**src/rtl/output_limit_ctrl.sv**
```systemverilog
// output_limit_ctrl: tracks the 8-byte words queued for the HS output path.
// In limited mode it grants the host a bounded burst of those words; in free
// mode it lets the HS side drain the queue directly. The grant size and a
// done flag are returned to the vendor-command block for host readout.
module output_limit_ctrl #(
    parameter int CNT_W = 16
) (
    input  logic        IFCLK,
    input  logic        RESET,
    input  logic        hs_en,
    input  logic        mode_limit,
    input  logic [15:0] limit_min,
    input  logic        reg_output_limit,
    input  logic        word_in,
    input  logic        word_out,
    output logic        out_enable,
    output logic [15:0] output_limit,
    output logic        output_limit_done,
    output logic        err_overflow
);

    localparam logic [0:0] S_IDLE = 1'b0;
    localparam logic [0:0] S_SEND = 1'b1;

    localparam logic [CNT_W-1:0] GRANT_MAX = CNT_W'(16'hFFFF);

    logic [0:0]       r_state;
    logic [CNT_W-1:0] r_avail;
    logic [15:0]      r_remaining;
    logic [15:0]      r_output_limit;
    logic             r_err_overflow;

    logic             w_send;
    logic             w_out_enable;
    logic             w_take;
    logic [15:0]      w_grant;
    logic             w_grant_ok;
    logic [CNT_W-1:0] w_avail_base;
    logic [CNT_W-1:0] w_avail_next;
    logic             w_overflow;

    // Output gating: a pending grant drains first whatever the mode; with no
    // grant outstanding, free mode serves straight from the queue.
    always_comb begin
        w_send       = (r_state == S_SEND);
        w_out_enable = 1'b0;
        if (hs_en) begin
            if (w_send)
                w_out_enable = (r_remaining != 16'd0);
            else
                w_out_enable = !mode_limit && (r_avail != '0);
        end
        w_take = word_out && w_out_enable;
    end

    // Grant decision and next queue count. The grant uses the pre-update count;
    // a word arriving in the same cycle lands on the post-grant count.
    always_comb begin
        w_grant      = (r_avail > GRANT_MAX) ? 16'hFFFF : r_avail[15:0];
        w_grant_ok   = !w_send && reg_output_limit && mode_limit &&
                       (r_avail >= CNT_W'(limit_min)) && (r_avail != '0);
        w_avail_base = r_avail;
        if (w_grant_ok)
            w_avail_base = r_avail - CNT_W'(w_grant);
        else if (!w_send && !mode_limit && w_take)
            w_avail_base = r_avail - CNT_W'(1);
        w_overflow   = word_in && (&w_avail_base);
        w_avail_next = w_avail_base;
        if (word_in && !(&w_avail_base))
            w_avail_next = w_avail_base + CNT_W'(1);
    end

    // State, counters and host-visible registers.
    always_ff @(posedge IFCLK) begin
        // NOTE: all state here uses non-blocking assignments so every register
        // samples the pre-edge values computed by the combinational blocks.
        if (RESET) begin
            r_state        <= S_IDLE;
            r_avail        <= '0;
            r_remaining    <= 16'd0;
            r_output_limit <= 16'd0;
            r_err_overflow <= 1'b0;
        end else begin
            r_avail <= w_avail_next;
            if (w_overflow)
                r_err_overflow <= 1'b1;

            if (w_grant_ok) begin
                r_state        <= S_SEND;
                r_remaining    <= w_grant;
                r_output_limit <= w_grant;
            end else if (!w_send && reg_output_limit) begin
                // Refused grant, or a request made in free mode.
                r_output_limit <= 16'd0;
            end

            if (w_send && w_take) begin
                r_remaining <= r_remaining - 16'd1;
                if (r_remaining == 16'd1)
                    r_state <= S_IDLE;
            end
        end
    end

    assign out_enable        = w_out_enable;
    assign output_limit      = r_output_limit;
    assign output_limit_done = (r_state == S_IDLE);
    assign err_overflow      = r_err_overflow;

endmodule

```
**config.mk**
```make
export PLATFORM = ihp-sg13g2
export DESIGN_NAME = output_limit_ctrl
export DESIGN_NICKNAME = d
export VERILOG_FILES = /design/src/rtl/output_limit_ctrl.sv
export SDC_FILE = /design/constraint.sdc
export NUM_CORES = 1
export LEC_CHECK = 0
export BUFFER_PORTS_ARGS = -buffer_cell sg13g2_buf_2
export CORE_MARGIN = 24
export CORE_UTILIZATION = 59
export DETAILED_ROUTE_END_ITERATION = 16
export PLACE_DENSITY = 0.83
export SYNTH_ARGS = -nofsm -noshare
export SYNTH_HDL_FRONTEND = slang
export SYNTH_SLANG_ARGS = --single-unit
```
**constraint.sdc**
```tcl
create_clock -name IFCLK -period 1.86 [get_ports IFCLK]
set_input_delay 0.186 -clock IFCLK [delete_from_list [all_inputs] [get_ports IFCLK]]
set_output_delay 0.186 -clock IFCLK [all_outputs]
set_load 0.01 [all_outputs]
```
==> metrics.cfg, run 1 <==
[sta]
holdWs_ns = 0.147
drv_slew = 0
drv_fanout = 0
slew_headroom_pct = 88.8
finalClockSkew_ns = 0.00858
period_needed_ns = 1.74
setup_tns_ns = 0
worst_pin_slew_ns = 0.281
post-route-period-util_pct = 93.8
fmax_ghz = 0.573
finalSetupViolations = 0
final_hold_viol_count = 0

[grt]
grt_pass1_wl_um = 20500
grt_antenna_before_repair = 0
overflow = 0
grt.total_usage_pct = 8.18
grt_pass1_vias = 3341
grt_max_degree = 9

[placed_design]
dp.final_hpwl_um = 10400
place_congestion = 0.511
place_area_um2 = 6700
dpl.cell_count = 512
port_buffers = 41

[floorplanning]
die_x_um = 147
io_pins = 42
tap_cells = 0
num_rows = 25
core_um2 = 9340
start_util_pct = 62.3
die_area_um2 = 21700
die_y_um = 147

[cells_and_area]
antennaDiodeCount = 0
layout.nets = 549
instances_no_fill = 530
drive_gt1_share_pct = 14.2
fin_util_pct = 73.9
fin_area_um2 = 6900
fill_cells = 447
area_delta_synth_final_pct = 18.5

[detailed_routing]
drt_first_pass_iters = 4
drc_errors = 0
drt-total-wl_um = 12700
detail_route.wl_per_cell_um = 24.0
antenna_left = 0
num_vias = 3289
avgViaCountPerCell = 6.21
drtIter0Drc = 284

[worst_setup_path]
end_kind = register
cp-start-kind = register
arrival_ns = 1.85
cp_max_fo = 7
critical_path_class = register to register
cp.required_ns = 1.97

[clocking]
htreeDepth = 3
path_clk_slew_ns = 0.05
numCtsBuffers = 9
clock_latency_ns = 0.23
tritoncts = done
cts.sinks = 50
root_buffer = buf_4
clockBufferDepth = 2

[synth]
yosysSeqAreaShare_pct = 42.1
syn_area_um2 = 5820
synth_cell_types = 33
yosysWarningCount = 1
syn_area_per_cell_um2 = 14.4
ys_seq_elements = 50
synthCells = 404

[flow_run]
maxCapViolations = 0

[power_and_ir_drop]
peakVddDrop_uv = 2430
power-per-cell-area_nw_per_um2 = 315
p_leak_nw = 185

[hold_path]
worstHoldPathType = primary input to register

[run_status]
status = completed

kinds of logic (layout without fill, tap and decap cells):
family / after synthesis / after routing / synth area share, %
AOI/OAI and AO/OA: 104 / 104 / 18.1
xor gates and xnor gates: 8 / 8 / 1.99
buffers and inverters: 40 / 117 / 4.68
DFF: 50 / 50 / 42.1
muxes: 12 / 12 / 3.74
other: 1 / 50 / 0.125
and+or+nand+nor: 189 / 189 / 29.3
final timing paths:
check / slack, ns / startpoint / end / cells after the start
max reg2reg: 0.12 / r_state$_SDFF_PP0_ / r_avail[11]$_SDFF_PP0_ / 9
min reg2reg: 0.31 / r_remaining[14]$_SDFFE_PP0P_ / r_remaining[14]$_SDFFE_PP0P_ / 2
min: 0.15 / RESET / output_limit[11]$_SDFFE_PP0P_ / 2
max: 0.12 / r_state$_SDFF_PP0_ / r_avail[11]$_SDFF_PP0_ / 9
sequential cells by signal, indices dropped and copies added, names as in the netlist:
signal	cells
r_avail	16
r_state	1
err_overflow	1
r_remaining	16
output_limit	16
power breakdown:
part | switching, W | internal, W
Combinational | 0.000151 | 0.000101
Sequential | 0.0000210 | 0.00148
Clock | 0.000240 | 0.000188
cells in the final DEF, fill, tap and decap left out, drive strengths merged:
cell type | synthesis | routed
nand2b | 20 | 20
xnor2 | 5 | 5
buf | 22 | 93
tiehi | 1 | 50
and4 | 1 | 1
nor2 | 60 | 60
o21ai | 30 | 30
or4 | 1 | 1
a21o | 4 | 4
inv | 18 | 24
a21oi | 33 | 33
and2 | 14 | 14
nand2 | 24 | 24
dfrbpq | 50 | 50
nor2b | 11 | 11
mux2 | 12 | 12
and3 | 3 | 3
nand4 | 9 | 9
nor3 | 13 | 13
nor4 | 8 | 8
or3 | 5 | 5
or2 | 5 | 5
a22oi | 31 | 31
nand3 | 15 | 15
a221oi | 6 | 6
xor2 | 3 | 3
cell usage after synthesis (all sizes together):
master	count	area share, %
nand2	24	3.1
or2	5	0.78
nor4	8	2.2
nor3	13	2.4
nor2	60	7.5
or4	1	0.28
or3	5	1.1
a21oi	33	5.2
a221oi	6	1.5
a22oi	31	5.8
o21ai	30	4.7
tiehi	1	0.12
nor2b	11	1.7
a21o	4	0.87
nand4	9	1.7
nand3	15	2.3
xor2	3	0.75
nand2b	20	3.1
xnor2	5	1.2
dfrbpq	50	42
buf	22	3.0
and2	14	2.2
and4	1	0.25
mux2	12	3.7
and3	3	0.65
inv	18	1.7
layer usage:
metal,track usage (%),vias to the layer above,wire length (um)
Metal2,21.2,1487,6500
Metal5,0,-,116
Metal1,-,1656,-
Metal3,12.5,139,5330
Metal4,0.106,7,789
worst max-delay path, cell delays in order (launching register included):
cell	delay, ns
dfrbpq_1	0.22
or2_1	0.18
nor3_2	0.18
nand4_1	0.20
a22oi_1	0.17
inv_1	0.07
nor4_2	0.09
buf_2	0.16
mux2_1	0.20
mux2_1	0.14
cell type report:
class	instances	area, um2	area share, %
multi-input cells	313	3100	44.9
flip-flops and latches	50	2460	35.6
repair buffers	84	719	10.4
tie cells	50	363	5.26
clock buffers	9	131	1.89
inverters	18	98.0	1.42
clock inverters	6	32.7	0.473
stage by stage:
stage / worst slack [ns] / power, W
6_report: 0.115 / 0.00218
5_1_grt: -0.00985 / 0.00226
4_1_cts: 0.0718 / 0.00218
3_5_place_dp: 0.102 / 0.00176
3_3_place_gp: 0.133 / 0.00175
2_1_floorplan: 0.198 / 0.00167
timing repair:
item,4_1_cts,5_1_grt
hold buffers,0,0
gates resized for setup,0,7
endpoints found under the setup margin,0,37
setup buffers,0,3
No activity file was read; power rests on OpenSTA's default activity.
==> run 2, diff against run 1 <==
--- a/config.mk
+++ b/config.mk
@@ -6,6 +6,7 @@
 export NUM_CORES = 1
 export LEC_CHECK = 0
 export BUFFER_PORTS_ARGS = -buffer_cell sg13g2_buf_2
+export CORE_ASPECT_RATIO = 1.75
 export CORE_MARGIN = 24
 export CORE_UTILIZATION = 59
 export DETAILED_ROUTE_END_ITERATION = 16
==> run 2 against run 1 <==
Effect of this change: critical endpoint is now r_avail[4]$_SDFF_PP0_; power fell by 0.20%; register-to-register slack barely moved; critical path type unchanged; highest routed layer unchanged; sequential power barely moved.
==> metrics.cfg, run 2 (synthesis results as in run 1) <==
[hold_path]
whs_path_depth = 3
worstHoldPathType = primary input to register
hp-start = word_in
holdPathEnd = r_avail[0]$_SDFF_PP0_

[sta]
worst_pin_slew_ns = 0.391
finalClockSkew_ns = 0.00839
slew_headroom_pct = 84.4
worst_slack_ns = 0.116
finalSetupViolations = 0
setup_tns_ns = 0
period_needed_ns = 1.74
grt_setup_unrepaired = false
drv_fanout = 0
post-route-period-util_pct = 93.8
drv_slew = 0
fmax_ghz = 0.573
final_hold_viol_count = 0

[grt]
grt.total_usage_pct = 8.03
grt_pass1_vias = 3205
overflow = 0
grt_pass1_wl_um = 20000
grt_max_degree = 9
grt_antenna_before_repair = 0

[cells_and_area]
antennaDiodeCount = 0
final_common_cell = nor2_1
final_cell_mix = 59 x nor2_1, 50 x tiehi, 48 x buf_2
drive_gt1_share_pct = 14.1
fill_cells = 494
layout.nets = 550
area_delta_synth_final_pct = 18.3

[floorplanning]
tap_cells = 0
core_um2 = 9620
die_y_um = 179
io_pins = 42
num_rows = 34
die_x_um = 123
die_area_um2 = 22100
start_util_pct = 60.5

[clocking]
htreeDepth = 3
tritoncts = done
path_clk_slew_ns = 0.05
numCtsBuffers = 9
cts.sinks = 50
clock_latency_ns = 0.24
root_buffer = buf_4
clockBufferDepth = 2

[detailed_routing]
avgViaCountPerCell = 6.22
wl_metal2_um = 7070
drt_first_pass_iters = 5
num_vias = 3301
antenna_left = 0
wl_metal4_um = 873
drtIter0Drc = 314
detail_route.wl_per_cell_um = 23.5
drc_errors = 0
drt-total-wl_um = 12500
wl_metal3_um = 4530

[power_and_ir_drop]
p_leak_nw = 199
clkPwrFrac_pct = 19.9
power-per-cell-area_nw_per_um2 = 316
switchingPower_w = 0.000411
combPwrFrac_pct = 11.3
sw_frac_of_total_pct = 18.9
internal-power_w = 0.00176
peakVddDrop_uv = 3870
seqPwrFrac_pct = 68.9

[worst_setup_path]
r2r_cells = 9
arrival_ns = 1.83
cp-start-kind = register
end_kind = register
crit_path_top_delay_cell = nor4_2
r2r_slack_ns = 0.12
cp_max_fo = 8
path_cells = nor4_2 -> and2_1 -> nor3_2 -> nor3_1 -> nand2_2 -> o21ai_1 -> buf_1 -> inv_1 -> a221oi_1
critical_path_class = register to register
r2r-start = r_avail[12]$_SDFF_PP0_
cp.required_ns = 1.95
rr_endpoint = r_avail[4]$_SDFF_PP0_
max_stage_delay_ns = 0.24

[placed_design]
place_congestion = 0.510
port_buffers = 41
dp_slack_ns = 0.0133
dp.final_hpwl_um = 10200

[run_status]
status = completed

[flow_run]
maxCapViolations = 0

-- run 2: cell types whose count changed in the layout (fill, tap and decap cells not counted), sizes merged --
cell,previous run,this run
buf,93,94
-- run 2: cell type report --
cell class / count / area [um2] / share of cell area, %
inverter: 18 / 98.0 / 1.42
timing repair buffer: 85 / 704 / 10.2
tie: 50 / 363 / 5.27
clock inverter: 6 / 32.7 / 0.474
clock buffer: 9 / 131 / 1.90
sequential: 50 / 2460 / 35.7
multi-input combinational: 313 / 3100 / 45.0
-- run 2: power by group through the flow --
stage | clock network, W | registers [W] | logic (W)
after detailed placement | 0 | 0.00152 | 0.000237
after floorplan | 0 | 0.00151 | 0.000163
after CTS | 0.000443 | 0.00149 | 0.000239
final | 0.000432 | 0.00150 | 0.000245
after global placement | 0 | 0.00151 | 0.000230
after global routing | 0.000485 | 0.00150 | 0.000270
-- run 2: critical path: cells and delay by family, from the launching register on --
family	cells	cell delay [ns]
AO/OA/AOI/OAI	2	0.34
buffers and inverters	2	0.18
flip-flops	1	0.23
AND/OR/NAND/NOR	5	0.84
-- run 2: worst max-delay path by stage --
stage | from | cells past startpoint | slack, ns | endpoint
after global placement | r_avail[14]$_SDFF_PP0_ | 10 | 0.09 | output_limit[15]$_SDFFE_PP0P_
after global routing | r_avail[12]$_SDFF_PP0_ | 9 | 0.005 | r_avail[4]$_SDFF_PP0_
final | r_avail[12]$_SDFF_PP0_ | 9 | 0.12 | r_avail[4]$_SDFF_PP0_
after detailed placement | r_avail[14]$_SDFF_PP0_ | 10 | 0.01 | output_limit[15]$_SDFFE_PP0P_
after CTS | r_avail[14]$_SDFF_PP0_ | 10 | 0.05 | output_limit[15]$_SDFFE_PP0P_
after floorplan | r_avail[1]$_SDFF_PP0_ | 8 | 0.20 | r_avail[11]$_SDFF_PP0_
-- run 2: repair_timing --
item | CTS | global route
gates resized for setup | 1 | 10
hold buffers | 0 | 0
setup buffers | 0 | 1
pin swaps | 0 | 2
setup endpoints to repair | 3 | 22
-- run 2: stage by stage --
stage	area [um2]	hold slack [ns]	instances	total power, W	utilization [%]
after floorplan	6180	0.278	453	0.00167	-
after global placement	6690	0.287	515	0.00174	69.6
after detailed placement	6690	0.291	515	0.00175	69.6
after CTS	6860	0.175	530	0.00218	71.3
after global routing	6890	0.174	531	0.00225	71.5
final	6890	0.186	531	0.00217	71.5
-- run 2: metal layers --
metal	part of all wire [%]	global-route usage, %
Metal4	7.0	0.411
Metal3	36	10.1
Metal2	57	23.6
Metal5	0.22	0
==> run 3, diff against run 2 <==
==> constraint.sdc (replaced) <==
create_clock -name IFCLK -period 2 [get_ports IFCLK]
set_input_delay 0.2 -clock IFCLK [delete_from_list [all_inputs] [get_ports IFCLK]]
set_output_delay 0.2 -clock IFCLK [all_outputs]
set_load 0.01 [all_outputs]
==> run 3 against run 2 <==
Effect of this change: sequential share of layout area is 0.15 points higher; critical path depth is 1 higher; clock power is 6.9% lower; clock skew is 0.0027 ns lower; combinational power is 10% lower; utilization is 0.62 points lower; critical path type unchanged; global-route usage is 0.24 points lower; first-iteration DRC count is 19% lower; largest cell class unchanged; sequential cell count stayed put; worst hold slack worse by 0.078 ns; highest routed layer is now Metal4.
==> metrics.cfg, run 3 (synthesis results as in run 1) <==
[worst_setup_path]
arrival_ns = 1.93
cp.required_ns = 2.11
r2r_cells = 10
r2r-start = r_avail[14]$_SDFF_PP0_
crit_path_top_delay_cell = dfrbpq_1
cp_top_family = buffers and inverters
end_kind = register
max_stage_delay_ns = 0.29
r2r_slack_ns = 0.19
path_cells = inv_1 -> nor2_1 -> a221oi_1 -> or4_2 -> a21oi_2 -> buf_4 -> buf_2 -> buf_1 -> nand2_1 -> a21oi_1
critical_path_class = register to register
worst-path-buf-inv = 4
cp-start-kind = register
cp_max_fo = 8
startpoint = r_avail[14]$_SDFF_PP0_
rr_endpoint = output_limit[15]$_SDFFE_PP0P_
endpoint = output_limit[15]$_SDFFE_PP0P_
path_depth = 10

[floorplanning]
io_pins = 42
die_area_um2 = 22100
start_util_pct = 60.5
tap_cells = 0
die_x_um = 123
num_rows = 34
die_y_um = 179
core_um2 = 9620

[detailed_routing]
drc_errors = 0
drtIter0Drc = 254
drt-total-wl_um = 12000
avgViaCountPerCell = 6.20
num_vias = 3239
detail_route.wl_per_cell_um = 23.1
drt_first_pass_iters = 4
antenna_left = 0

[sta]
drv_slew = 0
period_needed_ns = 1.81
fmax_ghz = 0.551
post-route-period-util_pct = 90.7
final_hold_viol_count = 0
worst_slack_ns = 0.186
finalClockSkew_ns = 0.00572
slew_headroom_pct = 82.3
finalSetupViolations = 0
worst_pin_slew_ns = 0.445
drv_fanout = 0

[placed_design]
dp_slack_ns = 0.151
place_congestion = 0.498
dp.final_hpwl_um = 9820
port_buffers = 41

[power_and_ir_drop]
p_leak_nw = 201
peakVddDrop_uv = 3640
power-per-cell-area_nw_per_um2 = 295

[grt]
overflow = 0
grt_antenna_before_repair = 0
grt_max_degree = 9
grt.total_usage_pct = 7.80
grt_pass1_vias = 3102
grt_pass1_wl_um = 19300

[clocking]
tritoncts = done
clockBufferDepth = 2
hold_buffers = 0
root_buffer = buf_4
clock_latency_ns = 0.24
path_clk_slew_ns = 0.05
htreeDepth = 3
cts.sinks = 50
numCtsBuffers = 9

[flow_run]
maxCapViolations = 0

[cells_and_area]
fill_cells = 485
area_delta_synth_final_pct = 17.2
antennaDiodeCount = 0
final_common_cell = nor2_1
register_area_um2 = 2450
multi_input_area_um2 = 3090
drive_gt1_share_pct = 12.5
layout.nets = 541
final_cell_mix = 59 x nor2_1, 50 x dfrbpq_1, 50 x tiehi
fin_util_pct = 70.9

[hold_path]
worstHoldPathType = primary input to register

[run_status]
status = completed

==> run 3: cell count changes in the layout (fill, tap and decap cells not counted) <==
cell	delta
dfrbpq_2	-6
nor2b_1	+1
buf_2	-6
buf_8	+1
buf_4	+2
buf_1	-6
dfrbpq_1	+6
nor2b_2	-1
==> run 3: through the flow <==
stage / total power [W] / hold slack (ns) / cells / TNS (ns) / cell area [um2]
after floorplan: 0.00156 / 0.278 / 453 / 0 / 6180
after global routing: 0.00208 / 0.0876 / 522 / -0.0000731 / 6830
after detailed placement: 0.00162 / 0.297 / 506 / 0 / 6630
after CTS: 0.00202 / 0.0854 / 521 / 0 / 6800
after global placement: 0.00162 / 0.290 / 506 / 0 / 6630
final: 0.00201 / 0.108 / 522 / 0 / 6830
==> run 3: worst min-delay path by stage <==
stage          slack [ns]  cells past startpoint                           end                         start
6_report             0.11                      2         r_avail[8]$_SDFF_PP0_                         RESET
4_1_cts              0.09                      2         r_avail[8]$_SDFF_PP0_                         RESET
5_1_grt              0.09                      2         r_avail[8]$_SDFF_PP0_                         RESET
2_1_floorplan        0.28                      2  r_remaining[14]$_SDFFE_PP0P_  r_remaining[14]$_SDFFE_PP0P_
3_3_place_gp         0.29                      2  r_remaining[14]$_SDFFE_PP0P_  r_remaining[14]$_SDFFE_PP0P_
3_5_place_dp         0.30                      2   r_remaining[3]$_SDFFE_PP0P_   r_remaining[3]$_SDFFE_PP0P_
==> run 3: per-layer routing <==
metal | vias to the layer above | wire (um) | GRT usage [%]
Metal5 | - | 0 | 0
Metal4 | 0 | 856 | 0.216
Metal3 | 144 | 4550 | 10.3
Metal2 | 1449 | 6630 | 22.4
Metal1 | 1646 | - | -
==> run 3: worst reg2reg max path: stages, from the launching register on <==
cell and delay [ns]:
dfrbpq_1 0.29, inv_1 0.11, nor2_1 0.11, a221oi_1 0.12, or4_2 0.27, a21oi_2 0.15
buf_4 0.17, buf_2 0.13, buf_1 0.14, nand2_1 0.11, a21oi_1 0.08
==> run 3: final cells by class <==
cell class	count	share of cell area (%)
Multi-Input combinational cell	313	45.3
Timing Repair Buffer	76	9.65
Inverter	18	1.44
Clock inverter	6	0.478
Sequential cell	50	35.9
Clock buffer	9	1.91
Tie cell	50	5.32
==> run 3: power by group <==
group	switching, W	internal [W]
clock network	0.000227	0.000175
logic	0.000136	0.0000848
registers	0.0000170	0.00137
==> run 3: repair_timing <==
action	in CTS	in global routing
setup endpoints to repair	0	8
resized for setup	0	1
setup buffers	0	1
